Note: the PDK is modified. The flow below ran on ASAP7 with modified .lib files, in which the cells' delays, pin capacitances and power were randomly rescaled. The results are therefore not those of the original ASAP7. The other PDK files (.lef, .gds, wire RC) are unchanged.

--- config.mk ---
export PLATFORM = asap7
export DESIGN_NAME = lcd_read_ctrl_flat
export DESIGN_NICKNAME = d
export VERILOG_FILES = /design/src/rtl/lcd_read_ctrl_pkg.sv /design/src/rtl/lcd_read_ctrl_if.sv /design/src/rtl/lcd_read_ctrl_phase_timer.sv /design/src/rtl/lcd_read_ctrl.sv /design/src/flat_wrapper.sv
export SDC_FILE = /design/constraint.sdc
export NUM_CORES = 1
export LEC_CHECK = 0
export ABC_AREA = 1
export ABC_CLOCK_PERIOD_IN_PS = 310
export BUFFER_PORTS_ARGS = -buffer_cell BUFx4_ASAP7_75t_R
export CAP_MARGIN = 20
export CORE_ASPECT_RATIO = 2
export CORE_UTILIZATION = 50
export CORNER = TC
export CTS_CLUSTER_SIZE = 20
export DETAILED_ROUTE_END_ITERATION = 12
export PLACE_DENSITY = 0.74
export SKIP_LAST_GASP = 1
export SYNTH_ARGS = -nofsm -noshare
export SYNTH_HDL_FRONTEND = slang
export SYNTH_SLANG_ARGS = --single-unit
export TC_NLDM_LIB_FILES = /design/modified/asap7sc7p5t_AO_RVT_TT_nldm_211120.lib /design/modified/asap7sc7p5t_INVBUF_RVT_TT_nldm_220122.lib /design/modified/asap7sc7p5t_OA_RVT_TT_nldm_211120.lib /design/modified/asap7sc7p5t_SIMPLE_RVT_TT_nldm_211120.lib /design/modified/asap7sc7p5t_SEQ_RVT_TT_nldm_220123.lib
--- constraint.sdc ---
# times in ps, capacitances in fF
create_clock -name iCLK_50MHZ -period 310 [get_ports iCLK_50MHZ]
set_input_delay 62 -clock iCLK_50MHZ [delete_from_list [all_inputs] [get_ports iCLK_50MHZ]]
set_output_delay 62 -clock iCLK_50MHZ [all_outputs]
set_load 1 [all_outputs]
--- src/rtl/lcd_read_ctrl_pkg.sv ---
//------------------------------------------------------------------------------
// Module  : lcd_pkg
// Brief   : Shared types and default timing for the HD44780 read engine.
// Revision: 1.0 - initial release
//------------------------------------------------------------------------------
`default_nettype none

package lcd_pkg;

  // Controller phases of one LCD read cycle
  typedef enum logic [2:0] {
    ST_IDLE   = 3'd0,
    ST_SETUP  = 3'd1,
    ST_E_HIGH = 3'd2,
    ST_E_LOW  = 3'd3,
    ST_DONE   = 3'd4
  } lcd_state_t;

  typedef logic [7:0] lcd_byte_t;

  // Default timing in 50 MHz clocks
  localparam int DEF_T_AS     = 3;
  localparam int DEF_T_EH     = 25;
  localparam int DEF_T_EL     = 25;
  localparam int DEF_POLL_MAX = 50000;

  // Busy flag position in the status byte
  localparam int LCD_BF_BIT = 7;

  // Register-select encodings
  localparam logic RS_CMD  = 1'b0;
  localparam logic RS_DATA = 1'b1;

  // Counter width able to hold n-1 (never below one bit)
  function automatic int cnt_width(input int n);
    return (n <= 1) ? 1 : $clog2(n);
  endfunction

endpackage

`default_nettype wire

--- src/rtl/lcd_read_ctrl_if.sv ---
//------------------------------------------------------------------------------
// Module  : lcd_read_ctrl_if
// Brief   : Request/result handshake plus LCD pin bundle for the read engine.
// Revision: 1.0 - initial release
//------------------------------------------------------------------------------
`default_nettype none

interface lcd_read_ctrl_if;
  import lcd_pkg::*;

  logic      iREQ;
  logic      iRS;
  logic      iPOLL;
  logic      oREADY;
  logic      oVALID;
  logic      oTIMEOUT;
  lcd_byte_t oDATA;
  logic      oBUS_OWN;
  lcd_byte_t LCD_DATA_IN;
  logic      LCD_RW;
  logic      LCD_RS;
  logic      LCD_E;

  // Requester side (also supplies the sampled LCD data bus)
  modport master (
    output iREQ, iRS, iPOLL, LCD_DATA_IN,
    input  oREADY, oVALID, oTIMEOUT, oDATA, oBUS_OWN, LCD_RW, LCD_RS, LCD_E
  );

  // Read engine side
  modport slave (
    input  iREQ, iRS, iPOLL, LCD_DATA_IN,
    output oREADY, oVALID, oTIMEOUT, oDATA, oBUS_OWN, LCD_RW, LCD_RS, LCD_E
  );

endinterface

`default_nettype wire

--- src/rtl/lcd_read_ctrl_phase_timer.sv ---
//------------------------------------------------------------------------------
// Module  : lcd_phase_timer
// Brief   : Loadable down-counter; done is high during the last cycle of a
//           phase. Loading N-1 gives a phase of exactly N cycles.
// Revision: 1.0 - initial release
//------------------------------------------------------------------------------
`default_nettype none

module lcd_phase_timer #(
  parameter int WIDTH = 5
) (
  input  wire logic             clk,
  input  wire logic             rst_n,
  input  wire logic             load,
  input  wire logic [WIDTH-1:0] load_val,
  output logic                  done
);

  logic [WIDTH-1:0] count;
  logic             active;

  // Count down after a load; go inactive once the final cycle has passed
  always_ff @(posedge clk or negedge rst_n) begin
    if (!rst_n) begin
      count  <= '0;
      active <= 1'b0;
    end else if (load) begin
      count  <= load_val;
      active <= 1'b1;
    end else if (active) begin
      if (count == '0) begin
        active <= 1'b0;
      end else begin
        count <= count - 1'b1;
      end
    end
  end

  assign done = active && (count == '0);

endmodule

`default_nettype wire

--- src/rtl/lcd_read_ctrl.sv ---
//------------------------------------------------------------------------------
// Module  : lcd_read_ctrl
// Brief   : HD44780 read-cycle engine: busy/address and data reads with an
//           optional busy-poll loop that stops on BF=0 or after POLL_MAX reads.
// Revision: 1.0 - initial release
//------------------------------------------------------------------------------
`default_nettype none

module lcd_read_ctrl
  import lcd_pkg::*;
#(
  parameter int T_AS     = DEF_T_AS,
  parameter int T_EH     = DEF_T_EH,
  parameter int T_EL     = DEF_T_EL,
  parameter int POLL_MAX = DEF_POLL_MAX
) (
  input  wire logic       iCLK_50MHZ,
  input  wire logic       iRST_N,
  lcd_read_ctrl_if.slave  bus
);

  localparam int T_MAX = (T_AS > T_EH) ? ((T_AS > T_EL) ? T_AS : T_EL)
                                       : ((T_EH > T_EL) ? T_EH : T_EL);
  localparam int TW = cnt_width(T_MAX);
  localparam int PW = $clog2(POLL_MAX + 1);

  localparam logic [TW-1:0] LD_AS     = TW'(T_AS - 1);
  localparam logic [TW-1:0] LD_EH     = TW'(T_EH - 1);
  localparam logic [TW-1:0] LD_EL     = TW'(T_EL - 1);
  localparam logic [PW-1:0] POLL_LAST = PW'(POLL_MAX - 1);
  localparam logic [PW-1:0] POLL_SAT  = PW'(POLL_MAX);

  lcd_state_t    state;
  lcd_byte_t     rd_data;
  logic          lcd_e;
  logic          lcd_rw;
  logic          lcd_rs;
  logic          bus_own;
  logic          ready;
  logic          valid;
  logic          timeout;
  logic          poll_en;
  logic [PW-1:0] poll_cnt;

  logic          timer_load;
  logic [TW-1:0] timer_val;
  logic          timer_done;
  logic          busy_seen;
  logic          poll_again;

  // Another poll read is due while BF=1 and the read budget is not spent
  assign busy_seen  = poll_en && rd_data[LCD_BF_BIT];
  assign poll_again = busy_seen && (poll_cnt < POLL_LAST);

  lcd_phase_timer #(
    .WIDTH (TW)
  ) u_timer (
    .clk      (iCLK_50MHZ),
    .rst_n    (iRST_N),
    .load     (timer_load),
    .load_val (timer_val),
    .done     (timer_done)
  );

  // Arm the phase timer on every edge that enters SETUP, E_HIGH or E_LOW
  always_comb begin
    timer_load = 1'b0;
    timer_val  = '0;
    case (state)
      ST_IDLE, ST_DONE: begin
        if (bus.iREQ) begin
          timer_load = 1'b1;
          timer_val  = LD_AS;
        end
      end
      ST_SETUP: begin
        if (timer_done) begin
          timer_load = 1'b1;
          timer_val  = LD_EH;
        end
      end
      ST_E_HIGH: begin
        if (timer_done) begin
          timer_load = 1'b1;
          timer_val  = LD_EL;
        end
      end
      ST_E_LOW: begin
        if (timer_done && poll_again) begin
          timer_load = 1'b1;
          timer_val  = LD_AS;
        end
      end
      default: begin
        timer_load = 1'b0;
      end
    endcase
  end

  // Read-cycle sequencer with registered pin and handshake outputs
  always_ff @(posedge iCLK_50MHZ or negedge iRST_N) begin
    if (!iRST_N) begin
      state    <= ST_IDLE;
      lcd_e    <= 1'b0;
      lcd_rw   <= 1'b0;
      lcd_rs   <= 1'b0;
      bus_own  <= 1'b0;
      ready    <= 1'b1;
      valid    <= 1'b0;
      timeout  <= 1'b0;
      rd_data  <= '0;
      poll_en  <= 1'b0;
      poll_cnt <= '0;
    end else begin
      valid   <= 1'b0;
      timeout <= 1'b0;
      case (state)
        ST_IDLE, ST_DONE: begin
          if (bus.iREQ) begin
            state    <= ST_SETUP;
            lcd_rs   <= bus.iRS;
            lcd_rw   <= 1'b1;
            bus_own  <= 1'b1;
            ready    <= 1'b0;
            poll_en  <= bus.iPOLL & (bus.iRS == RS_CMD);
            poll_cnt <= '0;
          end else begin
            state <= ST_IDLE;
          end
        end
        ST_SETUP: begin
          if (timer_done) begin
            state <= ST_E_HIGH;
            lcd_e <= 1'b1;
          end
        end
        ST_E_HIGH: begin
          if (timer_done) begin
            state   <= ST_E_LOW;
            lcd_e   <= 1'b0;
            rd_data <= bus.LCD_DATA_IN;
          end
        end
        ST_E_LOW: begin
          if (timer_done) begin
            if (poll_again) begin
              state <= ST_SETUP;
              if (poll_cnt != POLL_SAT) begin
                poll_cnt <= poll_cnt + 1'b1;
              end
            end else begin
              state   <= ST_DONE;
              valid   <= !busy_seen;
              timeout <= busy_seen;
              lcd_rw  <= 1'b0;
              lcd_rs  <= 1'b0;
              bus_own <= 1'b0;
              ready   <= 1'b1;
            end
          end
        end
        default: begin
          state <= ST_IDLE;
        end
      endcase
    end
  end

  assign bus.LCD_E    = lcd_e;
  assign bus.LCD_RW   = lcd_rw;
  assign bus.LCD_RS   = lcd_rs;
  assign bus.oBUS_OWN = bus_own;
  assign bus.oREADY   = ready;
  assign bus.oVALID   = valid;
  assign bus.oTIMEOUT = timeout;
  assign bus.oDATA    = rd_data;

endmodule

`default_nettype wire

--- src/flat_wrapper.sv ---
// flat-port wrapper written by rule: the top's interface ports become plain ports
module lcd_read_ctrl_flat import lcd_pkg::*;
#(
  parameter int T_AS     = DEF_T_AS,
  parameter int T_EH     = DEF_T_EH,
  parameter int T_EL     = DEF_T_EL,
  parameter int POLL_MAX = DEF_POLL_MAX
)
  (iCLK_50MHZ, iRST_N, bus_iREQ, bus_iRS, bus_iPOLL, bus_LCD_DATA_IN, bus_oREADY, bus_oVALID, bus_oTIMEOUT, bus_oDATA, bus_oBUS_OWN, bus_LCD_RW, bus_LCD_RS, bus_LCD_E);
  lcd_read_ctrl_if bus_i ();
  input  wire logic iCLK_50MHZ;
  input  wire logic iRST_N;
  input wire logic [$bits(bus_i.iREQ)-1:0] bus_iREQ;
  input wire logic [$bits(bus_i.iRS)-1:0] bus_iRS;
  input wire logic [$bits(bus_i.iPOLL)-1:0] bus_iPOLL;
  input wire logic [$bits(bus_i.LCD_DATA_IN)-1:0] bus_LCD_DATA_IN;
  output wire logic [$bits(bus_i.oREADY)-1:0] bus_oREADY;
  output wire logic [$bits(bus_i.oVALID)-1:0] bus_oVALID;
  output wire logic [$bits(bus_i.oTIMEOUT)-1:0] bus_oTIMEOUT;
  output wire logic [$bits(bus_i.oDATA)-1:0] bus_oDATA;
  output wire logic [$bits(bus_i.oBUS_OWN)-1:0] bus_oBUS_OWN;
  output wire logic [$bits(bus_i.LCD_RW)-1:0] bus_LCD_RW;
  output wire logic [$bits(bus_i.LCD_RS)-1:0] bus_LCD_RS;
  output wire logic [$bits(bus_i.LCD_E)-1:0] bus_LCD_E;
  assign bus_i.iREQ = bus_iREQ;
  assign bus_i.iRS = bus_iRS;
  assign bus_i.iPOLL = bus_iPOLL;
  assign bus_i.LCD_DATA_IN = bus_LCD_DATA_IN;
  assign bus_oREADY = bus_i.oREADY;
  assign bus_oVALID = bus_i.oVALID;
  assign bus_oTIMEOUT = bus_i.oTIMEOUT;
  assign bus_oDATA = bus_i.oDATA;
  assign bus_oBUS_OWN = bus_i.oBUS_OWN;
  assign bus_LCD_RW = bus_i.LCD_RW;
  assign bus_LCD_RS = bus_i.LCD_RS;
  assign bus_LCD_E = bus_i.LCD_E;
  lcd_read_ctrl #(.T_AS(T_AS), .T_EH(T_EH), .T_EL(T_EL), .POLL_MAX(POLL_MAX)) u_core (.iCLK_50MHZ(iCLK_50MHZ), .iRST_N(iRST_N), .bus(bus_i));
endmodule
--- asap7_excerpts/config.mk ---
# From asap7/config.mk (excerpt)
# A value set with ?= is a default, which the design's own settings replace.
export DONT_USE_CELLS          = *x1p*_ASAP7* *xp*_ASAP7*
export DONT_USE_CELLS          += SDF* ICG*
export MIN_ROUTING_LAYER       ?= M2
export MIN_CLK_ROUTING_LAYER   ?= M4
export MAX_ROUTING_LAYER       ?= M7
--- asap7_excerpts/tech.lef ---
# From asap7/lef/asap7_tech_1x_201209.lef (excerpt)
LAYER M2
  TYPE ROUTING ;
  DIRECTION HORIZONTAL ;
  WIDTH 0.018 ;
  PITCH 0.045 0.036 ;
END M2
LAYER M3
  TYPE ROUTING ;
  DIRECTION VERTICAL ;
  PITCH 0.036 ;
  WIDTH 0.018 ;
END M3
LAYER M4
  TYPE ROUTING ;
  DIRECTION HORIZONTAL ;
  PITCH 0.048 ;
  WIDTH 0.024 ;
END M4
LAYER M5
  TYPE ROUTING ;
  DIRECTION VERTICAL ;
  PITCH 0.048 ;
  WIDTH 0.024 ;
END M5
LAYER M6
  TYPE ROUTING ;
  DIRECTION HORIZONTAL ;
  PITCH 0.064 ;
  WIDTH 0.032 ;
END M6
LAYER M7
  TYPE ROUTING ;
  DIRECTION VERTICAL ;
  PITCH 0.064 ;
  WIDTH 0.032 ;
  TYPE ROUTING ;
  DIRECTION VERTICAL ;
END M7
# From asap7/lef/asap7sc7p5t_28_R_1x_220121a.lef (excerpt)
SITE asap7sc7p5t
  CLASS CORE ;
  SIZE 0.054 BY 0.270 ;
END asap7sc7p5t
--- asap7_excerpts/setRC.tcl ---
# From asap7/setRC.tcl (excerpt)
# kohm/um and fF/um, for estimates until the routed wires are extracted.
set_layer_rc -layer M2 -resistance 4.62311E-02 -capacitance 1.84542E-01
set_layer_rc -layer M3 -resistance 3.63251E-02 -capacitance 1.53955E-01
set_layer_rc -layer M4 -resistance 2.03083E-02 -capacitance 1.89434E-01
set_layer_rc -layer M5 -resistance 1.93005E-02 -capacitance 1.71593E-01
set_layer_rc -layer M6 -resistance 1.18619E-02 -capacitance 1.76146E-01
set_layer_rc -layer M7 -resistance 1.25311E-02 -capacitance 1.47030E-01
set_wire_rc -signal -resistance 3.23151E-02 -capacitance 1.73323E-01
set_wire_rc -clock -resistance 5.13971E-02 -capacitance 1.44549E-01
--- asap7_excerpts/modified/cells.lib ---
/* modified .lib: these are not the original PDK's values */
/* Excerpt of the modified library that the flow read. Cells: for some kinds of gate, the type with
   the most instances after synthesis of the first run. It also covers part of the worst setup path
   after synthesis of the first run. Delay tables are given for some arcs of that path, cut to the
   rows and columns near its slews and loads. Further tables are examples, with their first few
   index points only. Units and nominal conditions, the same in each file, are given once.
   Everything else is left out. */
/* /design/modified/asap7sc7p5t_AO_RVT_TT_nldm_211120.lib (modified) */
library (asap7sc7p5t_AO_RVT_TT_nldm_211120) {
  delay_model : table_lookup;
  capacitive_load_unit (1,ff);
  leakage_power_unit : "1pW";
  time_unit : "1ps";
  voltage_unit : "1V";
  nom_voltage : 0.7;
  lu_table_template (delay_template_7x7_x1) {
    variable_1 : input_net_transition;
    variable_2 : total_output_net_capacitance;
  }
  power_lut_template (power_template_7x7_x1) {
    variable_1 : input_transition_time;
    variable_2 : total_output_net_capacitance;
  }
  cell (AO21x1_ASAP7_75t_R) {
    area : 0.08748;
    leakage_power () {
      value : 188.066;
    }
    pin (Y) {
      direction : output;
      function : "(A1 * A2) + (B)";
      internal_power () {
        related_pin : "B";
        when : "(!A1 * !A2)";
        rise_power (power_template_7x7_x1) {
          index_1 ("5, 10");
          index_2 ("0.72, 1.44");
          values ( \
            "0.0909648, 0.0946134", \
            "0.0872208, 0.0906633" \
          );
        }
      }
    }
    pin (A1) {
      direction : input;
      capacitance : 0.44482;
    }
    pin (A2) {
      direction : input;
      capacitance : 0.456016;
    }
    pin (B) {
      direction : input;
      capacitance : 0.45659;
    }
  }
  cell (AOI21x1_ASAP7_75t_R) {
    area : 0.11664;
    pin (Y) {
      direction : output;
      function : "(!A1 * !B) + (!A2 * !B)";
      timing () {
        related_pin : "A2";
        timing_sense : negative_unate;
        timing_type : combinational;
        cell_rise (delay_template_7x7_x1) {
          index_1 ("10, 20, 40");
          index_2 ("0.36, 0.72, 1.44, 2.88, 5.76, 11.52, 23.04");
          values ( \
            "9.7968, 11.1597, 13.9092, 19.2928, 30.0279, 51.4148, 94.1236", \
            "11.9703, 13.5516, 16.4829, 21.9045, 32.6349, 54.0188, 96.7526", \
            "15.0473, 16.9693, 20.5019, 26.7252, 37.748, 59.1472, 102.059" \
          );
        }
      }
    }
    pin (A1) {
      direction : input;
      capacitance : 0.890016;
    }
    pin (A2) {
      direction : input;
      capacitance : 0.770631;
    }
    pin (B) {
      direction : input;
      capacitance : 0.907496;
    }
  }
}
/* /design/modified/asap7sc7p5t_INVBUF_RVT_TT_nldm_220122.lib (modified) */
library (asap7sc7p5t_INVBUF_RVT_TT_nldm_211120) {
  lu_table_template (delay_template_7x7_x1) {
    variable_1 : input_net_transition;
    variable_2 : total_output_net_capacitance;
  }
  cell (BUFx2_ASAP7_75t_R) {
    area : 0.0729;
    leakage_power () {
      value : 206.003;
    }
    pin (Y) {
      direction : output;
      function : "A";
    }
    pin (A) {
      direction : input;
      capacitance : 0.587707;
    }
  }
  cell (BUFx6f_ASAP7_75t_R) {
    area : 0.1458;
    pin (Y) {
      direction : output;
      function : "A";
      timing () {
        related_pin : "A";
        timing_sense : positive_unate;
        timing_type : combinational;
        cell_rise (delay_template_7x7_x1) {
          index_1 ("20, 40, 80");
          index_2 ("2.88, 5.76, 11.52");
          values ( \
            "19.9228, 22.3535, 26.6368", \
            "24.9574, 27.4626, 31.793", \
            "31.8224, 34.4451, 38.8509" \
          );
        }
      }
    }
    pin (A) {
      direction : input;
      capacitance : 1.32316;
    }
  }
  cell (INVx1_ASAP7_75t_R) {
    area : 0.04374;
    leakage_power () {
      value : 77.2498;
    }
    pin (Y) {
      direction : output;
      function : "!A";
      timing () {
        related_pin : "A";
        timing_sense : negative_unate;
        timing_type : combinational;
        cell_rise (delay_template_7x7_x1) {
          index_1 ("5, 10");
          index_2 ("0.72, 1.44");
          values ( \
            "9.9463, 14.1714", \
            "12.5271, 16.7269" \
          );
        }
      }
    }
    pin (A) {
      direction : input;
      capacitance : 0.650924;
    }
  }
}
/* /design/modified/asap7sc7p5t_OA_RVT_TT_nldm_211120.lib (modified) */
library (asap7sc7p5t_OA_RVT_TT_nldm_211120) {
  lu_table_template (delay_template_7x7_x1) {
    variable_1 : input_net_transition;
    variable_2 : total_output_net_capacitance;
  }
  cell (OA21x2_ASAP7_75t_R) {
    area : 0.10206;
    leakage_power () {
      value : 346.753;
    }
    pin (Y) {
      direction : output;
      function : "(A1 * B) + (A2 * B)";
      timing () {
        related_pin : "A1";
        timing_sense : positive_unate;
        timing_type : combinational;
        cell_rise (delay_template_7x7_x1) {
          index_1 ("5, 10, 20");
          index_2 ("1.44, 2.88");
          values ( \
            "34.7076, 40.776", \
            "37.2101, 43.2744", \
            "42.6571, 48.6293" \
          );
        }
      }
    }
    pin (A1) {
      direction : input;
      capacitance : 0.4382;
    }
    pin (A2) {
      direction : input;
      capacitance : 0.462064;
    }
    pin (B) {
      direction : input;
      capacitance : 0.452397;
    }
  }
}
/* /design/modified/asap7sc7p5t_SIMPLE_RVT_TT_nldm_211120.lib (modified) */
library (asap7sc7p5t_SIMPLE_RVT_TT_nldm_211120) {
  lu_table_template (delay_template_7x7_x1) {
    variable_1 : input_net_transition;
    variable_2 : total_output_net_capacitance;
  }
  power_lut_template (power_template_7x7_x1) {
    variable_1 : input_transition_time;
    variable_2 : total_output_net_capacitance;
  }
  cell (AND3x1_ASAP7_75t_R) {
    area : 0.08748;
    leakage_power () {
      value : 201.52;
    }
    pin (Y) {
      direction : output;
      function : "(A * B * C)";
      timing () {
        related_pin : "A";
        timing_sense : positive_unate;
        timing_type : combinational;
        cell_rise (delay_template_7x7_x1) {
          index_1 ("5, 10");
          index_2 ("0.72, 1.44, 2.88");
          values ( \
            "19.7129, 23.117, 28.9388", \
            "20.8791, 24.3258, 30.0807" \
          );
        }
      }
      internal_power () {
        related_pin : "C";
        rise_power (power_template_7x7_x1) {
          index_1 ("5, 10, 20");
          index_2 ("0.72, 1.44");
          values ( \
            "0.110572, 0.115396", \
            "0.106936, 0.111538", \
            "0.101576, 0.105751" \
          );
        }
      }
    }
    pin (A) {
      direction : input;
      capacitance : 0.513087;
    }
    pin (B) {
      direction : input;
      capacitance : 0.481123;
    }
    pin (C) {
      direction : input;
      capacitance : 0.480492;
    }
  }
  cell (NAND2x1_ASAP7_75t_R) {
    area : 0.08748;
    leakage_power () {
      value : 177.909;
    }
    pin (Y) {
      direction : output;
      function : "(!A) + (!B)";
    }
    pin (A) {
      direction : input;
      capacitance : 1.02979;
    }
    pin (B) {
      direction : input;
      capacitance : 1.02994;
    }
  }
  cell (NAND2x2_ASAP7_75t_R) {
    area : 0.1458;
    pin (Y) {
      direction : output;
      function : "(!A) + (!B)";
      timing () {
        related_pin : "A";
        timing_sense : negative_unate;
        timing_type : combinational;
        cell_rise (delay_template_7x7_x1) {
          index_1 ("40, 80");
          index_2 ("2.88, 5.76, 11.52");
          values ( \
            "23.2607, 29.5192, 40.2213", \
            "31.9068, 40.3386, 53.6519" \
          );
        }
      }
    }
    pin (A) {
      direction : input;
      capacitance : 1.99893;
    }
    pin (B) {
      direction : input;
      capacitance : 2.1211;
    }
  }
  cell (NAND3x1_ASAP7_75t_R) {
    area : 0.16038;
    pin (Y) {
      direction : output;
      function : "(!A) + (!B) + (!C)";
      timing () {
        related_pin : "A";
        timing_sense : negative_unate;
        timing_type : combinational;
        cell_fall (delay_template_7x7_x1) {
          index_1 ("10, 20");
          index_2 ("0.72, 1.44");
          values ( \
            "7.83028, 9.73562", \
            "9.70416, 12.2246" \
          );
        }
      }
      timing () {
        related_pin : "B";
        timing_sense : negative_unate;
        timing_type : combinational;
        cell_rise (delay_template_7x7_x1) {
          index_1 ("5, 10, 20");
          index_2 ("0.72, 1.44");
          values ( \
            "11.3375, 14.0911", \
            "12.836, 15.6333", \
            "16.1379, 18.9492" \
          );
        }
      }
    }
    pin (A) {
      direction : input;
      capacitance : 1.34532;
    }
    pin (B) {
      direction : input;
      capacitance : 1.31074;
    }
    pin (C) {
      direction : input;
      capacitance : 1.25632;
    }
  }
  cell (NOR2x1_ASAP7_75t_R) {
    area : 0.08748;
    leakage_power () {
      value : 186.283;
    }
    pin (Y) {
      direction : output;
      function : "(!A * !B)";
    }
    pin (A) {
      direction : input;
      capacitance : 0.730993;
    }
    pin (B) {
      direction : input;
      capacitance : 0.742541;
    }
  }
  cell (NOR2x2_ASAP7_75t_R) {
    area : 0.1458;
    pin (Y) {
      direction : output;
      function : "(!A * !B)";
      timing () {
        related_pin : "B";
        timing_sense : negative_unate;
        timing_type : combinational;
        cell_fall (delay_template_7x7_x1) {
          index_1 ("20, 40, 80");
          index_2 ("2.88, 5.76");
          values ( \
            "23.6131, 31.6262", \
            "31.1916, 41.6216", \
            "41.308, 55.7484" \
          );
        }
      }
    }
    pin (A) {
      direction : input;
      capacitance : 1.40948;
    }
    pin (B) {
      direction : input;
      capacitance : 1.49711;
    }
  }
  cell (OR4x1_ASAP7_75t_R) {
    area : 0.10206;
    leakage_power () {
      value : 206.078;
    }
    pin (Y) {
      direction : output;
      function : "(A) + (B) + (C) + (D)";
      timing () {
        related_pin : "A";
        timing_sense : positive_unate;
        timing_type : combinational;
        cell_rise (delay_template_7x7_x1) {
          index_1 ("5, 10");
          index_2 ("0.72, 1.44, 2.88");
          values ( \
            "19.0301, 23.3527, 31.5631", \
            "21.4199, 25.7221, 33.9401" \
          );
        }
      }
    }
    pin (A) {
      direction : input;
      capacitance : 0.465016;
    }
    pin (B) {
      direction : input;
      capacitance : 0.430447;
    }
    pin (C) {
      direction : input;
      capacitance : 0.427266;
    }
    pin (D) {
      direction : input;
      capacitance : 0.442441;
    }
  }
  cell (TIEHIx1_ASAP7_75t_R) {
    area : 0.04374;
    leakage_power () {
      value : 2.11317;
    }
    pin (H) {
      direction : output;
      function : "1";
    }
  }
  cell (XOR2x2_ASAP7_75t_R) {
    area : 0.16038;
    leakage_power () {
      value : 402.016;
    }
    pin (Y) {
      direction : output;
      function : "(A * !B) + (!A * B)";
      timing () {
        related_pin : "A";
        timing_sense : positive_unate;
        timing_type : combinational;
        when : "!B";
        cell_rise (delay_template_7x7_x1) {
          index_1 ("5, 10");
          index_2 ("1.44, 2.88");
          values ( \
            "26.8769, 31.4351", \
            "28.2844, 32.8394" \
          );
        }
      }
    }
    pin (A) {
      direction : input;
      capacitance : 0.755086;
    }
    pin (B) {
      direction : input;
      capacitance : 0.797065;
    }
  }
}
/* /design/modified/asap7sc7p5t_SEQ_RVT_TT_nldm_220123.lib (modified) */
library (asap7sc7p5t_SEQ_RVT_TT_nldm_220123) {
  lu_table_template (delay_template_7x7) {
    variable_1 : input_net_transition;
    variable_2 : total_output_net_capacitance;
  }
  power_lut_template (passive_power_template_7x1) {
    variable_1 : input_transition_time;
  }
  cell (DFFASRHQNx1_ASAP7_75t_R) {
    area : 0.37908;
    leakage_power () {
      value : 643.478;
    }
    pin (QN) {
      direction : output;
      function : "IQN";
      timing () {
        related_pin : "CLK";
        timing_sense : non_unate;
        timing_type : rising_edge;
        cell_rise (delay_template_7x7) {
          index_1 ("5, 10");
          index_2 ("0.72, 1.44, 2.88");
          values ( \
            "76.4161, 84.1442, 96.8524", \
            "78.9859, 86.7114, 99.4283" \
          );
        }
      }
    }
    pin (CLK) {
      direction : input;
      capacitance : 0.351803;
      internal_power () {
        when : "(!D * !RESETN * !SETN * !QN)";
        rise_power (passive_power_template_7x1) {
          index_1 ("5, 10, 20");
          values ( \
            "0.261674, 0.258826, 0.254043" \
          );
        }
      }
    }
    pin (D) {
      direction : input;
      capacitance : 0.426876;
    }
    pin (RESETN) {
      direction : input;
      capacitance : 0.56224;
    }
    pin (SETN) {
      direction : input;
      capacitance : 0.820382;
    }
    ff (IQN,IQNN) {
      clear : "!SETN";
      clocked_on : "CLK";
      next_state : "!D";
      preset : "!RESETN";
    }
  }
}
(results with the modified .lib)
Word-level counts from Yosys, hierarchy flattened
Index checks and enable logic that the tools add are counted.
{"block": "word_totals", "n_memories": 0, "ramBits": 0, "input_bits": 13, "reg_bits": 40, "romBits": 0, "wordCells": 93, "latch_bits": 0, "output_inout_bits": 15}
{"block": "classes", "n_reduce_logical": 19, "div": 0, "n_eq_ne": 13, "add_sub_neg": 2, "n_lt_le_gt_ge": 1, "bitwise": 2, "muxes": 44, "shifts": 0, "mul": 0}
{"operator": "two-way mux 16 bit", "n": 4}
{"operator": "case mux 16 bit (2 select lines)", "n": 1}
{"operator": "two-way mux 1 bit", "n": 22}
{"operator": "two-way mux 5 bit", "n": 4}
{"operator": "adder 16 x 1 -> 16 bit, second input constant", "n": 1}
{"operator": "< comparator 16 bit, second input constant", "n": 1}
{"operator": "inequality test 16 bit, second input constant", "n": 1}
{"operator": "case mux 5 bit (3 select lines)", "n": 1}
{"operator": "two-way mux 3 bit", "n": 4}
{"operator": "inequality test 2 x 1 -> 1 bit, second input constant", "n": 6}
{"operator": "case mux 3 bit (4 select lines)", "n": 1}
{"operator": "case mux 1 bit (2 select lines)", "n": 4}
{"operator": "== test 3 x 2 -> 1 bit, second input constant", "n": 2}
{"operator": "AND reduction 2 bit", "n": 3}
{"operator": "AND reduction 3 bit", "n": 2}
{"operator": "nonzero test 2 bit", "n": 3}
{"operator": "zero test 5 bit", "n": 1}
{"operator": "AND reduction 5 bit", "n": 1}
{"operator": "subtractor 5 x 1 -> 5 bit, second input constant", "n": 1}
{"operator": "logical AND 1 bit", "n": 4}
{"operator": "two-way mux 2 bit", "n": 2}
{"operator": "inequality test 2 bit, second input constant", "n": 2}
{"operator": "AND reduction 4 bit", "n": 1}
{"operator": "OR reduction 2 bit", "n": 2}
{"operator": "7 further kinds", "n": 7}

Longest topological paths before layout
Gate-level depths: netlist of the first run.
{"block": "logic_depth", "depth_word": 7, "ltp_mapped": 9, "ltp_nobuf": 9}

By module
A second synthesis of the first run with hierarchy kept.
{"block": "hier_totals", "hier_cells": 265, "hier_area_um2": 35.327}
{"mod": "lcd_read_ctrl", "area_each_um2": 28.562, "instances": 1, "cells_each": 215}
{"mod": "lcd_phase_timer", "area_each_um2": 6.765, "instances": 1, "cells_each": 50}

Worst setup path after synthesis of the first run
OpenSTA, ideal clock, no wires.
{"block": "synth_timing", "path_type": "register to register", "startpoint": "register u_core.poll_cnt[1]", "endpoint": "register u_core.poll_cnt[12]", "t_arrival_ps": 283.4, "setup_slack_ps": -9.9, "period_less_slack_ps": 319.9, "setup_ps": 36.5, "n_path_buf": 1, "t_required_ps": 273.5, "stages_incl_launch_ff": 10, "cell_sequence": "DFFASRHQNx1 NOR2x2 NAND2x2 NAND2x2 NAND3x1 NAND2x1 AOI21x1 BUFx6f NAND3x1 AOI21x1"}
{"block": "synth_between", "elab_chain_len": 5, "elab_cells_between_ends": 11}
{"element": "start, declared", "line_no": "lcd_read_ctrl.sv:43", "text": "logic [PW-1:0] poll_cnt;"}
{"element": "start signal, assigned", "line_no": "lcd_read_ctrl.sv:149", "text": "poll_cnt <= poll_cnt + 1'b1;"}
{"element": "adder 16 x 1 -> 16 bit", "line_no": "lcd_read_ctrl.sv:149"}
{"element": "two-way mux 16 bit", "line_no": "lcd_read_ctrl.sv:148", "text": "if (poll_cnt != POLL_SAT) begin"}
{"element": "two-way mux 16 bit", "line_no": "lcd_read_ctrl.sv:146", "text": "if (poll_again) begin"}
{"element": "two-way mux 16 bit", "line_no": "lcd_read_ctrl.sv:145", "text": "if (timer_done) begin"}
{"element": "case mux 16 bit (2 select lines)", "line_no": "lcd_read_ctrl.sv:117", "text": "case (state)"}
Parallel ways exist; a longest one is shown, timed or not. The select of a mux whose other input is x is not followed.
A chain may end at the register's enable or synchronous reset.

Worst setup path after layout of the first run
{"block": "layout_timing", "startpoint": "register u_core.poll_cnt[2]", "endpoint": "register u_core.u_timer.count[1]"}
{"block": "layout_between", "elab_chain_len": 7, "elab_cells_between_ends": 11}
{"element": "< comparator 16 bit (*)", "line_no": "lcd_read_ctrl.sv:53", "text": "assign poll_again = busy_seen && (poll_cnt < POLL_LAST);"}
{"element": "logical AND 1 bit (*)", "line_no": "lcd_read_ctrl.sv:53"}
{"element": "logical AND 1 bit (*)", "line_no": "lcd_read_ctrl.sv:89", "text": "if (timer_done && poll_again) begin"}
{"element": "two-way mux 1 bit", "line_no": "lcd_read_ctrl.sv:89"}
{"element": "case mux 1 bit (3 select lines)", "line_no": "lcd_read_ctrl.sv:69", "text": "case (state)"}
{"element": "inequality test 2 x 1 -> 1 bit (no line) / nonzero test 2 bit (equally long branches)"}
{"element": "AND reduction 2 bit (no line)"}
{"element": "end signal, assigned", "line_no": "lcd_read_ctrl_phase_timer.sv:28", "text": "count <= load_val;"}
{"element": "end signal, assigned", "line_no": "lcd_read_ctrl_phase_timer.sv:34", "text": "count <= count - 1'b1;"}
{"element": "end, declared", "line_no": "lcd_read_ctrl_phase_timer.sv:19", "text": "logic [WIDTH-1:0] count;"}
Every way passes the cells marked *; elsewhere a longest branch is shown, timed or not.

Use of the excerpt's cells after synthesis of the first run
{"cell_type": "DFFASRHQNx1", "n": 40, "total_area_um2": 15.163}
{"cell_type": "INVx1", "n": 37, "total_area_um2": 1.618}
{"cell_type": "AND3x1", "n": 26, "total_area_um2": 2.274}
{"cell_type": "AO21x1", "n": 24, "total_area_um2": 2.100}
{"cell_type": "NAND2x1", "n": 22, "total_area_um2": 1.925}
{"cell_type": "AOI21x1", "n": 16, "total_area_um2": 1.866}
{"cell_type": "NOR2x1", "n": 9, "total_area_um2": 0.787}
{"cell_type": "NAND3x1", "n": 7, "total_area_um2": 1.123}
{"cell_type": "XOR2x2", "n": 6, "total_area_um2": 0.962}
{"cell_type": "BUFx2", "n": 5, "total_area_um2": 0.364}
{"cell_type": "NAND2x2", "n": 4, "total_area_um2": 0.583}
{"cell_type": "BUFx6f", "n": 2, "total_area_um2": 0.292}
{"cell_type": "NOR2x2", "n": 2, "total_area_um2": 0.292}
{"cell_type": "OA21x2", "n": 2, "total_area_um2": 0.204}
{"cell_type": "OR4x1", "n": 1, "total_area_um2": 0.102}
{"cell_type": "TIEHIx1", "n": 1, "total_area_um2": 0.044}
{"cell_type": "types not in the excerpt (11)", "n": 44, "total_area_um2": 4.724}
{"cell_type": "total", "n": 248, "total_area_um2": 34.423}

Slew, load and delay along the worst setup path after synthesis of the first run
OpenSTA, ideal clock, no wires.
{"block": "synth_launch", "path_type": "register to register", "launch_clk_at_ps": 0.0}
{"cell_type": "DFFASRHQNx1", "pins": "CLK -> QN", "edge_in_out": "rise -> rise", "in_slew_ps": 0.0, "load_cap_fF": 2.38, "arc_delay_ps": 89.8}
{"cell_type": "NOR2x2", "pins": "B -> Y", "edge_in_out": "rise -> fall", "in_slew_ps": 51.8, "load_cap_fF": 4.65, "arc_delay_ps": 41.3}
{"cell_type": "NAND2x2", "pins": "A -> Y", "edge_in_out": "fall -> rise", "in_slew_ps": 45.8, "load_cap_fF": 3.27, "arc_delay_ps": 25.4}
{"cell_type": "NAND2x2", "pins": "B -> Y", "edge_in_out": "rise -> fall", "in_slew_ps": 27.0, "load_cap_fF": 2.15, "arc_delay_ps": 11.9}
{"cell_type": "NAND3x1", "pins": "B -> Y", "edge_in_out": "fall -> rise", "in_slew_ps": 13.6, "load_cap_fF": 1.03, "arc_delay_ps": 15.2}
{"cell_type": "NAND2x1", "pins": "B -> Y", "edge_in_out": "rise -> fall", "in_slew_ps": 20.0, "load_cap_fF": 0.77, "arc_delay_ps": 9.6}
{"cell_type": "AOI21x1", "pins": "A2 -> Y", "edge_in_out": "fall -> rise", "in_slew_ps": 10.8, "load_cap_fF": 7.14, "arc_delay_ps": 35.4}
{"cell_type": "BUFx6f", "pins": "A -> Y", "edge_in_out": "rise -> rise", "in_slew_ps": 64.9, "load_cap_fF": 8.45, "arc_delay_ps": 33.9}
{"cell_type": "NAND3x1", "pins": "A -> Y", "edge_in_out": "rise -> fall", "in_slew_ps": 18.4, "load_cap_fF": 0.77, "arc_delay_ps": 9.6}
{"cell_type": "AOI21x1", "pins": "A2 -> Y", "edge_in_out": "fall -> rise", "in_slew_ps": 15.9, "load_cap_fF": 0.43, "arc_delay_ps": 11.4}
{"block": "synth_capture", "t_arrival_ps": 283.4, "t_required_ps": 273.5, "setup_slack_ps": -9.9}

(results with the modified .lib)
==> run summary, run 1 <==
Hold Slack -> 14.7 ps
DP Worst Slack -> -0.804 ps
Initial Utilization -> 50.8%
sequential share of the synthesized area -> 44.0%
Total Power -> 242 uW
Syn Inst Count -> 248
MaxCap Viol Count -> 0
Placed Instances -> 420
GRT Residual Overflow -> 0
routed wire length -> 626 um
Peak VDD IR -> 4.89 mV
Reg clk slew, reported paths -> 21 ps
vias in the first global route -> 2439
Slew @ Worst Pin -> 87.8 ps
r2r startpoint -> u_core.poll_cnt[2]$_DFFE_PN0P_
setup slack, reg-to-reg -> 1 ps
CTS Buf Count -> 5
Post-synth ARST share -> 100%
CTS tree -> done
Critical Path Sink -> u_core.u_timer.count[1]$_DFFE_PN0P_
area added between synthesis and finish -> 31.7%
Clock Skew -> 3.01 ps
CTS sink count -> 40
commonest register cell after synthesis -> DFFASRHQNx1
Fmax -> 3240 MHz
Core Rows -> 43
max_slew headroom -> 72.6%
Yosys cell types -> 27
Hold Vio Cnt, Final -> 0
#FFs+latches synth -> 40
RSZ-0062 raised after global routing -> yes
synthesized cell area -> 34.4 um^2
Yosys warning count -> 1
Die ar. -> 108 um^2
Die Y -> 13.7 um
crit path from -> u_core.poll_cnt[2]$_DFFE_PN0P_
core area -> 67.7 um^2
startpoint types -> flop
Final min period -> 309 ps
total number of vias -> 2384
kind of critical path -> flop to flop
CP Capture Type -> flop
Setup violations, final -> 0
H-tree levels -> 2
WL per Instance -> 1.44 um
top-level I/O count -> 28
via density per instance -> 5.47
pwr/cell area -> 5350 mW/mm^2
Port Buffers -> 27
final worst-path setup slack -> 0.961 ps
max-slew violations -> 0
WL M4 -> 37 um
Clock Latency Late Sink -> 56 ps
DR iter-0 viols -> 64
WL M2 -> 194 um
worst hold path type -> input pin to async pin
FF-to-FF path depth -> 9
CP arrival -> 341 ps
Net count, final -> 362
gr usage total -> 7.66%
share of layout cells above drive strength 1 -> 34.9%
Post-Layout Cell Count -> 436
crit-path max FO -> 5
RD Place Congestion -> 0.493
largest net degree at the start of global routing -> 41
M3 wire length -> 372 um
DPL Wire Length -> 480 um
CP Data Required Time -> 342 ps
ANT nets after route -> 0
drc violations -> 0
Clock Path Buffers -> 2
status -> completed
first-pass GRT wire length -> 1070 um
Syn Area/Cell -> 0.139 um^2
Final period util -> 99.7%
DR pass1 iterations -> 3
worst reg2reg endpoint -> u_core.u_timer.count[1]$_DFFE_PN0P_
Die Wd -> 7.87 um
final core utilization -> 67.0%
ant diodes -> 0
leak pwr -> 0.0748 uW
clk root buf -> BUFx4
-- repair_timing --
item / 4_1_cts / 5_1_grt
setup buffers: 3 / 3
cloned: 0 / 1
gates resized for setup: 1 / 5
endpoints found under the setup margin: 7 / 19
hold buffers: 1 / 0
hold endpoints to repair: 10 / 0
pin swaps: 4 / 7
-- cells by family (layout without fill, tap and decap cells) --
family                 count (synthesis)  in the layout  share of synthesized area (%)
buffers and inverters                 49            112                           7.50
flip-flops                            40             40                           44.0
XOR/XNOR                               8              8                           3.73
other                                  1             40                          0.127
AND/OR/NAND/NOR                       96             96                           27.9
AO/OA/AOI/OAI                         54             54                           16.7
-- worst max-delay path: stages, from the launching register on --
cell and delay, ps:
DFFASRHQNx1 101, NOR2x2 36, NAND2x2 24, NAND2x2 12, AOI21x1 22, AOI21x1 20
BUFx6f 26, AOI21x1 14, NAND2x1 15, NAND2x2 12
-- flip-flops by register name, indices dropped and copies added (netlist names) --
name / count
u_core.bus.oVALID: 1
u_core.state: 3
u_core.poll_en: 1
u_core.bus.LCD_E: 1
u_core.u_timer.count: 5
u_core.bus.oTIMEOUT: 1
u_core.u_timer.active: 1
u_core.poll_cnt: 16
u_core.bus.oREADY: 1
u_core.bus.LCD_RS: 1
u_core.bus.oDATA: 8
u_core.bus.oBUS_OWN: 1
-- layout make-up --
class | instances | area, um^2
Clock buffer | 8 | 0.904
Fill cell | 391 | 22.4
Inverter | 42 | 1.94
Multi-Input combinational cell | 158 | 16.9
Sequential cell | 40 | 15.2
Tap cell | 86 | 2.51
Tie cell | 40 | 1.75
Timing Repair Buffer | 62 | 6.15
-- Yosys cell counts (2+ instances only) --
library cell	number	share of area, %
AND4x2	2	0.68
AND3x2	2	0.59
XOR2x2	6	2.8
DFFASRHQNx1	40	44
AO21x2	6	1.8
XNOR2x2	2	0.93
AO22x1	2	0.76
BUFx2	5	1.1
NAND2x1	22	5.6
AND4x1	3	0.89
AOI21x1	16	5.4
AO21x1	24	6.1
BUFx6f	2	0.85
INVx1	37	4.7
NAND2x2	4	1.7
AND3x1	26	6.6
AND2x2	17	4.3
INVx2	4	0.68
NOR2x2	2	0.85
AOI211x1	4	2.0
NOR2x1	9	2.3
NAND3x1	7	3.3
OA21x2	2	0.59
-- worst min-delay path by stage --
stage,to,from,slack (ps),cells past startpoint
after detailed placement,u_core.bus.oDATA[2]$_DFFE_PN0P_,iRST_N,67,1
after global placement,u_core.bus.oDATA[2]$_DFFE_PN0P_,iRST_N,66,1
after CTS,u_core.bus.oDATA[2]$_DFFE_PN0P_,iRST_N,15,2
after global routing,u_core.bus.oDATA[2]$_DFFE_PN0P_,iRST_N,14,2
final,u_core.bus.oDATA[2]$_DFFE_PN0P_,iRST_N,15,2
after floorplan,u_core.bus.oREADY$_DFFE_PN1P_,iRST_N,22,0
-- routing by layer --
layer / track usage, % / part of all wire (%) / vias up
M2: 13.6 / 31 / 1319
M5: 2.86 / 3.4 / 0
M6: 0 / 0 / 0
M7: 0 / 0 / -
M4: 1.75 / 5.9 / 21
M3: 18.4 / 59 / 82
M1: - / - / 962
-- power breakdown --
group	internal [uW]	leakage, uW	total (uW)	switching [uW]
logic	10.5	0.0582	18.4	7.85
clock network	78.4	0.00167	122	43.2
registers	102	0.0149	102	0.549
-- cell usage in the layout, fill, tap and decap left out, types with 4 or more instances in the layout --
| master | count |
|---|---|
| AND2x2 | 14 |
| AND3x1 | 26 |
| AO21x1 | 24 |
| AO21x2 | 6 |
| AOI211x1 | 4 |
| AOI21x1 | 16 |
| BUFx3 | 28 |
| BUFx4 | 32 |
| BUFx6f | 6 |
| DFFASRHQNx1 | 40 |
| INVx1 | 36 |
| INVx2 | 5 |
| NAND2x1 | 21 |
| NAND2x2 | 5 |
| NAND3x1 | 7 |
| NOR2x1 | 8 |
| TIEHIx1 | 40 |
| XOR2x2 | 6 |
-- metrics by stage --
stage	cell area (um^2)	setup TNS, ps
3_5_place_dp	43.5	-1.78
6_report	45.3	0
3_3_place_gp	43.5	0
2_1_floorplan	36.2	-44.7
5_1_grt	45.3	-85.5
4_1_cts	44.8	0
Note: power is estimated with default switching activity, not from simulation.
==> inputs of run 2 (changes only) <==
--- a/config.mk
+++ b/config.mk
@@ -5,8 +5,7 @@
 export SDC_FILE = /design/constraint.sdc
 export NUM_CORES = 1
 export LEC_CHECK = 0
-export ABC_AREA = 1
-export ABC_CLOCK_PERIOD_IN_PS = 310
+export ABC_CLOCK_PERIOD_IN_PS = 280
 export BUFFER_PORTS_ARGS = -buffer_cell BUFx4_ASAP7_75t_R
 export CAP_MARGIN = 20
 export CORE_ASPECT_RATIO = 2
==> constraint.sdc (replaced) <==
# times in ps, capacitances in fF
create_clock -name iCLK_50MHZ -period 280 [get_ports iCLK_50MHZ]
set_input_delay 56 -clock iCLK_50MHZ [delete_from_list [all_inputs] [get_ports iCLK_50MHZ]]
set_output_delay 56 -clock iCLK_50MHZ [all_outputs]
set_load 1 [all_outputs]
(results with the modified .lib)
==> run 2 against run 1 <==
Net effect:
- the run now ends with setup timing unresolved
- synthesized cell count shrank 13%
- sequential power grew 110%
- largest cell class is now flip-flops and latches
- via count grew 4.2%
- combinational power grew to 23 times the previous value
- worst setup slack lost 91 ps
- clock skew shrank 0.057 ps
- fmax shrank 17%
- sequential share of layout area shrank 0.58 points
- critical endpoint is now u_core.poll_cnt[14]$_DFFE_PN0P_
- cell count shrank 0.23%
- clock power shrank 6%
==> run summary, run 2 <==
Die ar. -> 100 um^2 (-7.1%)
core area -> 61.6 um^2 (-9.1%)
top-level I/O count -> 28 (unchanged)
Port Buffers -> 27 (unchanged)
most frequent CP cell -> OR3x1
Hold Vio Cnt, Final -> 0 (unchanged)
sequential share of the synthesized area -> 48.3% (+4.3 points)
Yosys cell types -> 31 (+15%)
leak pwr -> 0.0746 uW (-0.27%)
CTS sink count -> 40 (unchanged)
Hold Slack -> 8.37 ps (-6.36 ps)
most frequent cell after synthesis -> DFFASRHQNx1
DR iter-0 viols -> 7 (-89%)
Die Y -> 13.2 um (-3.9%)
Reg clk slew, reported paths -> 19 ps (-2 ps)
H-tree levels -> 2 (unchanged)
area added between synthesis and finish -> 47.1%
Core Rows -> 41 (-4.7%)
leading cell type in the layout, fill and taps excluded -> BUFx3
CP Buf/Inv Count -> 1 (unchanged)
ANT nets after route -> 0 (unchanged)
final instance area -> 46.1 um^2 (+1.8%)
Clock Latency Late Sink -> 55 ps (about the same)
Yosys warning count -> 1 (unchanged)
Placed Instances -> 407 (-3.1%)
failing checks -> setup timing
worst hold path type -> input pin to async pin
delay-heaviest family, CP -> simple AND/OR/NAND/NOR gates
compound-cell area share of the yosys netlist -> 18.6% (+1.9 points)
CTS tree -> done
drc violations -> 0 (unchanged)
Total Power -> 755 uW (+210%)
xor-xnor portion of the synthesized cell area -> 3.07% (-0.66 points)
startpoint types -> flop
pwr/cell area -> 16400 mW/mm^2 (+210%)
largest net degree at the start of global routing -> 41 (unchanged)
CTS Buf Count -> 5 (unchanged)
Syn Area/Cell -> 0.145 um^2 (+4.1%)
adder-cell share of the synthesized area -> 0% (unchanged)
synthesized cell area -> 31.4 um^2 (-8.9%)
most common library cells after synthesis -> 40 x DFFASRHQNx1, 32 x INVx1, 17 x OR3x1, 16 x NOR2x1, 15 x AND3x1
Setup violations, final -> 40 (+40)
Net count, final -> 365 (+0.83%)
Final period util -> 132% (+33 points)
max layer used -> M5
CP Capture Type -> flop
RD Place Congestion -> 0.527 (+6.9%)
Top reg by flops -> u_core.poll_cnt
CP arrival -> 403 ps (+61 ps)
Peak VDD IR -> 9.45 mV (+93%)
Final min period -> 371 ps (+61.5 ps)
share of the synthesized area in the top cell type -> 48.3% (+4.3 points)
MaxCap Viol Count -> 0 (unchanged)
crit-path max FO -> 4 (-1)
Syn Inst Count -> 217 (-13%)
placed cell areas -> 42.4 um^2 (-2.5%)
main combinational cell family by area after synthesis -> simple AND/OR/NAND/NOR gates
WL M4 -> 43 um (+16%)
Post-Layout Cell Count -> 435 (-0.23%)
M3 wire length -> 412 um (+11%)
Die Wd -> 7.60 um (-3.4%)
WL per Instance -> 1.56 um (+8.7%)
max_slew headroom -> 73.7% (+1.1 points)
final worst-path setup slack -> -90.5 ps (-91.5 ps)
max reg flops -> 16 (unchanged)
largest area contributor in the netlist -> DFFASRHQNx1
ant diodes -> 0 (unchanged)
critical path cell sequence -> OR4x1 -> OR3x1 -> OR3x1 -> BUFx3 -> OAI21x1 -> AND3x1
gr usage total -> 8.64% (+0.98 points)
commonest register cell after synthesis -> DFFASRHQNx1
clk root buf -> BUFx4
GRT Residual Overflow -> 0 (unchanged)
first-pass GRT wire length -> 1100 um (+2.4%)
Multi-input gate area -> 14.7 um^2 (-13%)
simple-gate area share of the yosys netlist -> 22.5% (-5.4 points)
routed wire length -> 679 um (+8.5%)
Post-synth ARST share -> 100% (unchanged)
most frequent cells in the layout -> 61 x BUFx3, 40 x DFFASRHQNx1, 40 x TIEHIx1
max-slew violations -> 0 (unchanged)
DR pass1 iterations -> 2 (-1)
WL M2 -> 198 um (+2.1%)
DPL Wire Length -> 509 um (+6.1%)
Clock Skew -> 2.96 ps (-0.0566 ps)
Initial Utilization -> 50.9% (+0.097 points)
Slew @ Worst Pin -> 84.2 ps (-3.64 ps)
vias in the first global route -> 2413 (-1.1%)
Area contributors post-synth -> DFFASRHQNx1 48%, OR3x1 4.7%, INVx1 4.5%
share of layout cells above drive strength 1 -> 45.9% (+11 points)
Clock Path Buffers -> 2 (unchanged)
status -> complete, but fails checks
CP peak stage delay -> 93 ps (-9 ps)
kind of critical path -> flop to flop
fillcell total -> 327 (-16%)
Fmax -> 2700 MHz (-17%)
via density per instance -> 5.71 (+4.5%)
Register Area -> 15.2 um^2 (unchanged)
CP Data Required Time -> 312 ps (-30 ps)
#FFs+latches synth -> 40 (unchanged)
CP max stage cell -> DFFASRHQNx1
RSZ-0062 raised after global routing -> yes
total number of vias -> 2485 (+4.2%)
[run 2: path summary, 6_finish.rpt]
path / slack [ps] / from / depth (start not counted) / to
max: -91 / u_core.poll_cnt[0]$_DFFE_PN0P_ / 6 / u_core.poll_cnt[14]$_DFFE_PN0P_
min: 8 / iRST_N / 2 / u_core.bus.oBUS_OWN$_DFFE_PN0P_
max reg2reg: -91 / u_core.poll_cnt[0]$_DFFE_PN0P_ / 6 / u_core.poll_cnt[14]$_DFFE_PN0P_
min reg2reg: 79 / u_core.bus.LCD_E$_DFFE_PN0P_ / 1 / u_core.bus.LCD_E$_DFFE_PN0P_
max in group asynchronous: 212 / iRST_N / 2 / u_core.bus.oREADY$_DFFE_PN1P_
min in group iCLK_50MHZ: 18 / bus_LCD_DATA_IN[3] / 2 / u_core.bus.oDATA[3]$_DFFE_PN0P_
[run 2: logic make-up after synthesis]
kind of cell	after synthesis
buf+inv	44
xor+xnor	6
simple gates	77
compound gates	49
other cells	1
flops	40
[run 2: what timing repair did]
item | in CTS | in global routing
setup buffers | 11 | 6
cloned | 4 | 0
pin swaps | 19 | 9
endpoints found under the setup margin | 40 | 42
gates resized for setup | 31 | 4
hold buffers | 1 | 0
hold endpoints to repair | 39 | 0
[run 2: final cells by class]
| class | instances | area share [%] |
|---|---|---|
| well taps | 82 | 5.18 |
| clock buffers | 8 | 1.67 |
| repair buffers | 101 | 21.4 |
| tie cells | 40 | 3.79 |
| inverters | 32 | 3.32 |
| flip-flops and latches | 40 | 32.9 |
| multi-input cells | 132 | 31.8 |
[run 2: metal layers]
layer / vias up / track usage [%]
M1: 967 / -
M2: 1389 / 14.2
M3: 108 / 21.4
M4: 21 / 2.14
M5: 0 / 3.50
M6: 0 / 0
M7: - / 0
[run 2: metrics by stage]
| stage | util [%] | TNS, ps | setup slack [ps] |
|---|---|---|---|
| 2_1_floorplan | - | -1955 | -110 |
| 3_3_place_gp | 68.9 | -1889 | -86.1 |
| 3_5_place_dp | 68.9 | -2012 | -95.6 |
| 4_1_cts | 74.0 | -2142 | -89.4 |
| 5_1_grt | 74.9 | -2520 | -97.6 |
| 6_report | 74.9 | -2165 | -90.5 |
[run 2: power by group]
part / leakage [uW] / switching [uW] / internal [uW] / total (uW)
Sequential: 0.0137 / 27.7 / 185 / 213
Combinational: 0.0595 / 136 / 291 / 427
Clock: 0.00134 / 43.3 / 71.4 / 115
==> inputs of run 3 (changes only) <==
--- a/config.mk
+++ b/config.mk
@@ -13,9 +13,9 @@
 export CORNER = TC
 export CTS_CLUSTER_SIZE = 20
 export DETAILED_ROUTE_END_ITERATION = 12
-export PLACE_DENSITY = 0.74
-export SKIP_LAST_GASP = 1
+export PLACE_DENSITY = 0.81
 export SYNTH_ARGS = -nofsm -noshare
 export SYNTH_HDL_FRONTEND = slang
 export SYNTH_SLANG_ARGS = --single-unit
 export TC_NLDM_LIB_FILES = /design/modified/asap7sc7p5t_AO_RVT_TT_nldm_211120.lib /design/modified/asap7sc7p5t_INVBUF_RVT_TT_nldm_220122.lib /design/modified/asap7sc7p5t_OA_RVT_TT_nldm_211120.lib /design/modified/asap7sc7p5t_SIMPLE_RVT_TT_nldm_211120.lib /design/modified/asap7sc7p5t_SEQ_RVT_TT_nldm_220123.lib
+export TNS_END_PERCENT = 5
(results with the modified .lib)
==> run 3 against run 2 <==
Net effect:
- the run still ends with setup timing unresolved
- final area is 5.4% lower
- cell count decreased by 4.1%
- via count decreased by 5.3%
- routed wire length is 9.9% lower
- first-iteration DRC count rose to 3.9 times the previous value
- critical endpoint unchanged
==> run summary, run 3 (synthesized netlist as in run 2, its figures left out) <==
r2r startpoint -> u_core.poll_cnt[1]$_DFFE_PN0P_
WL M4 -> 43 um (unchanged)
Final period util -> 135% (+2.7 points)
worst hold path type -> input pin to async pin
Die Wd -> 7.60 um (unchanged)
final worst-path setup slack -> -98.0 ps (-7.47 ps)
vias in the first global route -> 2261 (-6.3%)
FF-to-FF path depth -> 6 (unchanged)
MaxCap Viol Count -> 0 (unchanged)
Peak VDD IR -> 11.7 mV (+23%)
final core utilization -> 70.9% (-4.1 points)
Reg clk slew, reported paths -> 20 ps (about the same)
crit path from -> u_core.poll_cnt[1]$_DFFE_PN0P_
max_slew headroom -> 74.6% (+0.93 points)
most frequent cells in the layout -> 51 x BUFx3, 40 x DFFASRHQNx1, 40 x TIEHIx1
CTS tree -> done
placed cell areas -> 42.0 um^2 (-1.0%)
Net count, final -> 347 (-4.9%)
leak pwr -> 0.0661 uW (-11%)
failing checks -> setup timing
CP arrival -> 410 ps (+7 ps)
GRT Residual Overflow -> 0 (unchanged)
area added between synthesis and finish -> 39.1%
Placed Instances -> 405 (-0.49%)
status -> complete, but fails checks
ant diodes -> 0 (unchanged)
clk root buf -> BUFx4
leading cell type in the layout, fill and taps excluded -> BUFx3
RD Place Congestion -> 0.497 (-5.8%)
Hold Vio Cnt, Final -> 0 (unchanged)
CP Data Required Time -> 312 ps (about the same)
worst reg2reg endpoint -> u_core.poll_cnt[14]$_DFFE_PN0P_
share of layout cells above drive strength 1 -> 39.1% (-6.8 points)
pwr/cell area -> 16300 mW/mm^2 (-0.52%)
Critical Path Sink -> u_core.poll_cnt[14]$_DFFE_PN0P_
total number of vias -> 2354 (-5.3%)
Post-Layout Cell Count -> 417 (-4.1%)
Top reg by flops -> u_core.poll_cnt
Final min period -> 378 ps (+7.47 ps)
gr usage total -> 7.66% (-0.98 points)
via density per instance -> 5.65 (-1.2%)
CP Capture Type -> flop
Slew @ Worst Pin -> 81.2 ps (-2.98 ps)
max reg flops -> 16 (unchanged)
ANT nets after route -> 0 (unchanged)
Setup TNS -> -2136 ps (+28.9 ps)
DR iter-0 viols -> 27 (+20)
Die Y -> 13.2 um (unchanged)
first-pass GRT wire length -> 998 um (-9.1%)
CTS sink count -> 40 (unchanged)
fillcell total -> 316 (-3.4%)
top-level I/O count -> 28 (unchanged)
DR pass1 iterations -> 4 (+2)
final instance area -> 43.6 um^2 (-5.4%)
max-slew violations -> 0 (unchanged)
startpoint types -> flop
crit-path max FO -> 5 (+1)
RSZ-0062 raised after global routing -> yes
Clock Path Buffers -> 2 (unchanged)
Die ar. -> 100 um^2 (unchanged)
Clock Skew -> 3.62 ps (+0.666 ps)
largest net degree at the start of global routing -> 41 (unchanged)
Initial Utilization -> 50.9% (unchanged)
core area -> 61.6 um^2 (unchanged)
CTS Buf Count -> 5 (unchanged)
H-tree levels -> 2 (unchanged)
Register Area -> 15.2 um^2 (unchanged)
WL M2 -> 180 um (-9.1%)
Multi-input gate area -> 14.1 um^2 (-4.0%)
M3 wire length -> 363 um (-12%)
Setup violations, final -> 38 (-5.0%)
setup slack, reg-to-reg -> -98 ps (-7 ps)
drc violations -> 0 (unchanged)
Port Buffers -> 27 (unchanged)
Fmax -> 2650 MHz (-2.0%)
WL per Instance -> 1.47 um (-6.0%)
kind of critical path -> flop to flop
Core Rows -> 41 (unchanged)
routed wire length -> 612 um (-9.9%)
Clock Latency Late Sink -> 56 ps (about the same)
DPL Wire Length -> 488 um (-4.2%)
[run 3: worst min-delay path by stage]
stage	depth (start not counted)	slack, ps	start	to
after floorplan	0	16	iRST_N	u_core.bus.oREADY$_DFFE_PN1P_
after global placement	1	59	iRST_N	u_core.bus.LCD_RS$_DFFE_PN0P_
after detailed placement	1	60	iRST_N	u_core.poll_cnt[13]$_DFFE_PN0P_
after CTS	2	9	iRST_N	u_core.poll_cnt[11]$_DFFE_PN0P_
after global routing	2	9	iRST_N	u_core.poll_cnt[11]$_DFFE_PN0P_
final	2	10	iRST_N	u_core.poll_cnt[12]$_DFFE_PN0P_
[run 3: power by group]
group / leakage (uW) / internal [uW] / switching, uW
clock: 0.00155 / 80.6 / 44.9
sequential: 0.0137 / 185 / 24.1
combinational: 0.0508 / 251 / 124
[run 3: timing repair]
action	in CTS	in global routing
pin swaps	16	11
endpoints found under the setup margin	40	41
hold buffers	1	0
gates resized for setup	7	6
hold endpoints to repair	39	0
setup buffers	0	3
gates cloned	0	0
[run 3: stage by stage]
| step | hold slack [ps] | worst slack, ps | power (uW) |
|---|---|---|---|
| after floorplan | 16.3 | -111 | 422 |
| after global placement | 59.2 | -91.3 | 571 |
| after detailed placement | 59.7 | -98.1 | 575 |
| after CTS | 8.83 | -99.2 | 708 |
| after global routing | 8.50 | -106 | 733 |
| final | 9.70 | -98.0 | 710 |
[run 3: layout make-up]
| type | count | share of cell area [%] |
|---|---|---|
| Sequential cell | 40 | 34.7 |
| Tap cell | 82 | 5.48 |
| Inverter | 32 | 3.41 |
| Tie cell | 40 | 4.01 |
| Multi-Input combinational cell | 132 | 32.3 |
| Clock buffer | 8 | 1.97 |
| Timing Repair Buffer | 83 | 18.1 |
[run 3: worst max-delay path, cell delays in order, from the launching register on]
cell         delay [ps]
DFFASRHQNx1          92
OR4x1                77
OR3x1                67
OR3x1                54
BUFx3                24
OAI21x1              18
AND3x1               23
[run 3: routing by layer]
layer | share of wire, % | GRT usage, %
M3 | 59 | 18.6
M2 | 29 | 13.3
M7 | 0 | 0
M6 | 0 | 0
M4 | 7.0 | 1.40
M5 | 3.9 | 3.38
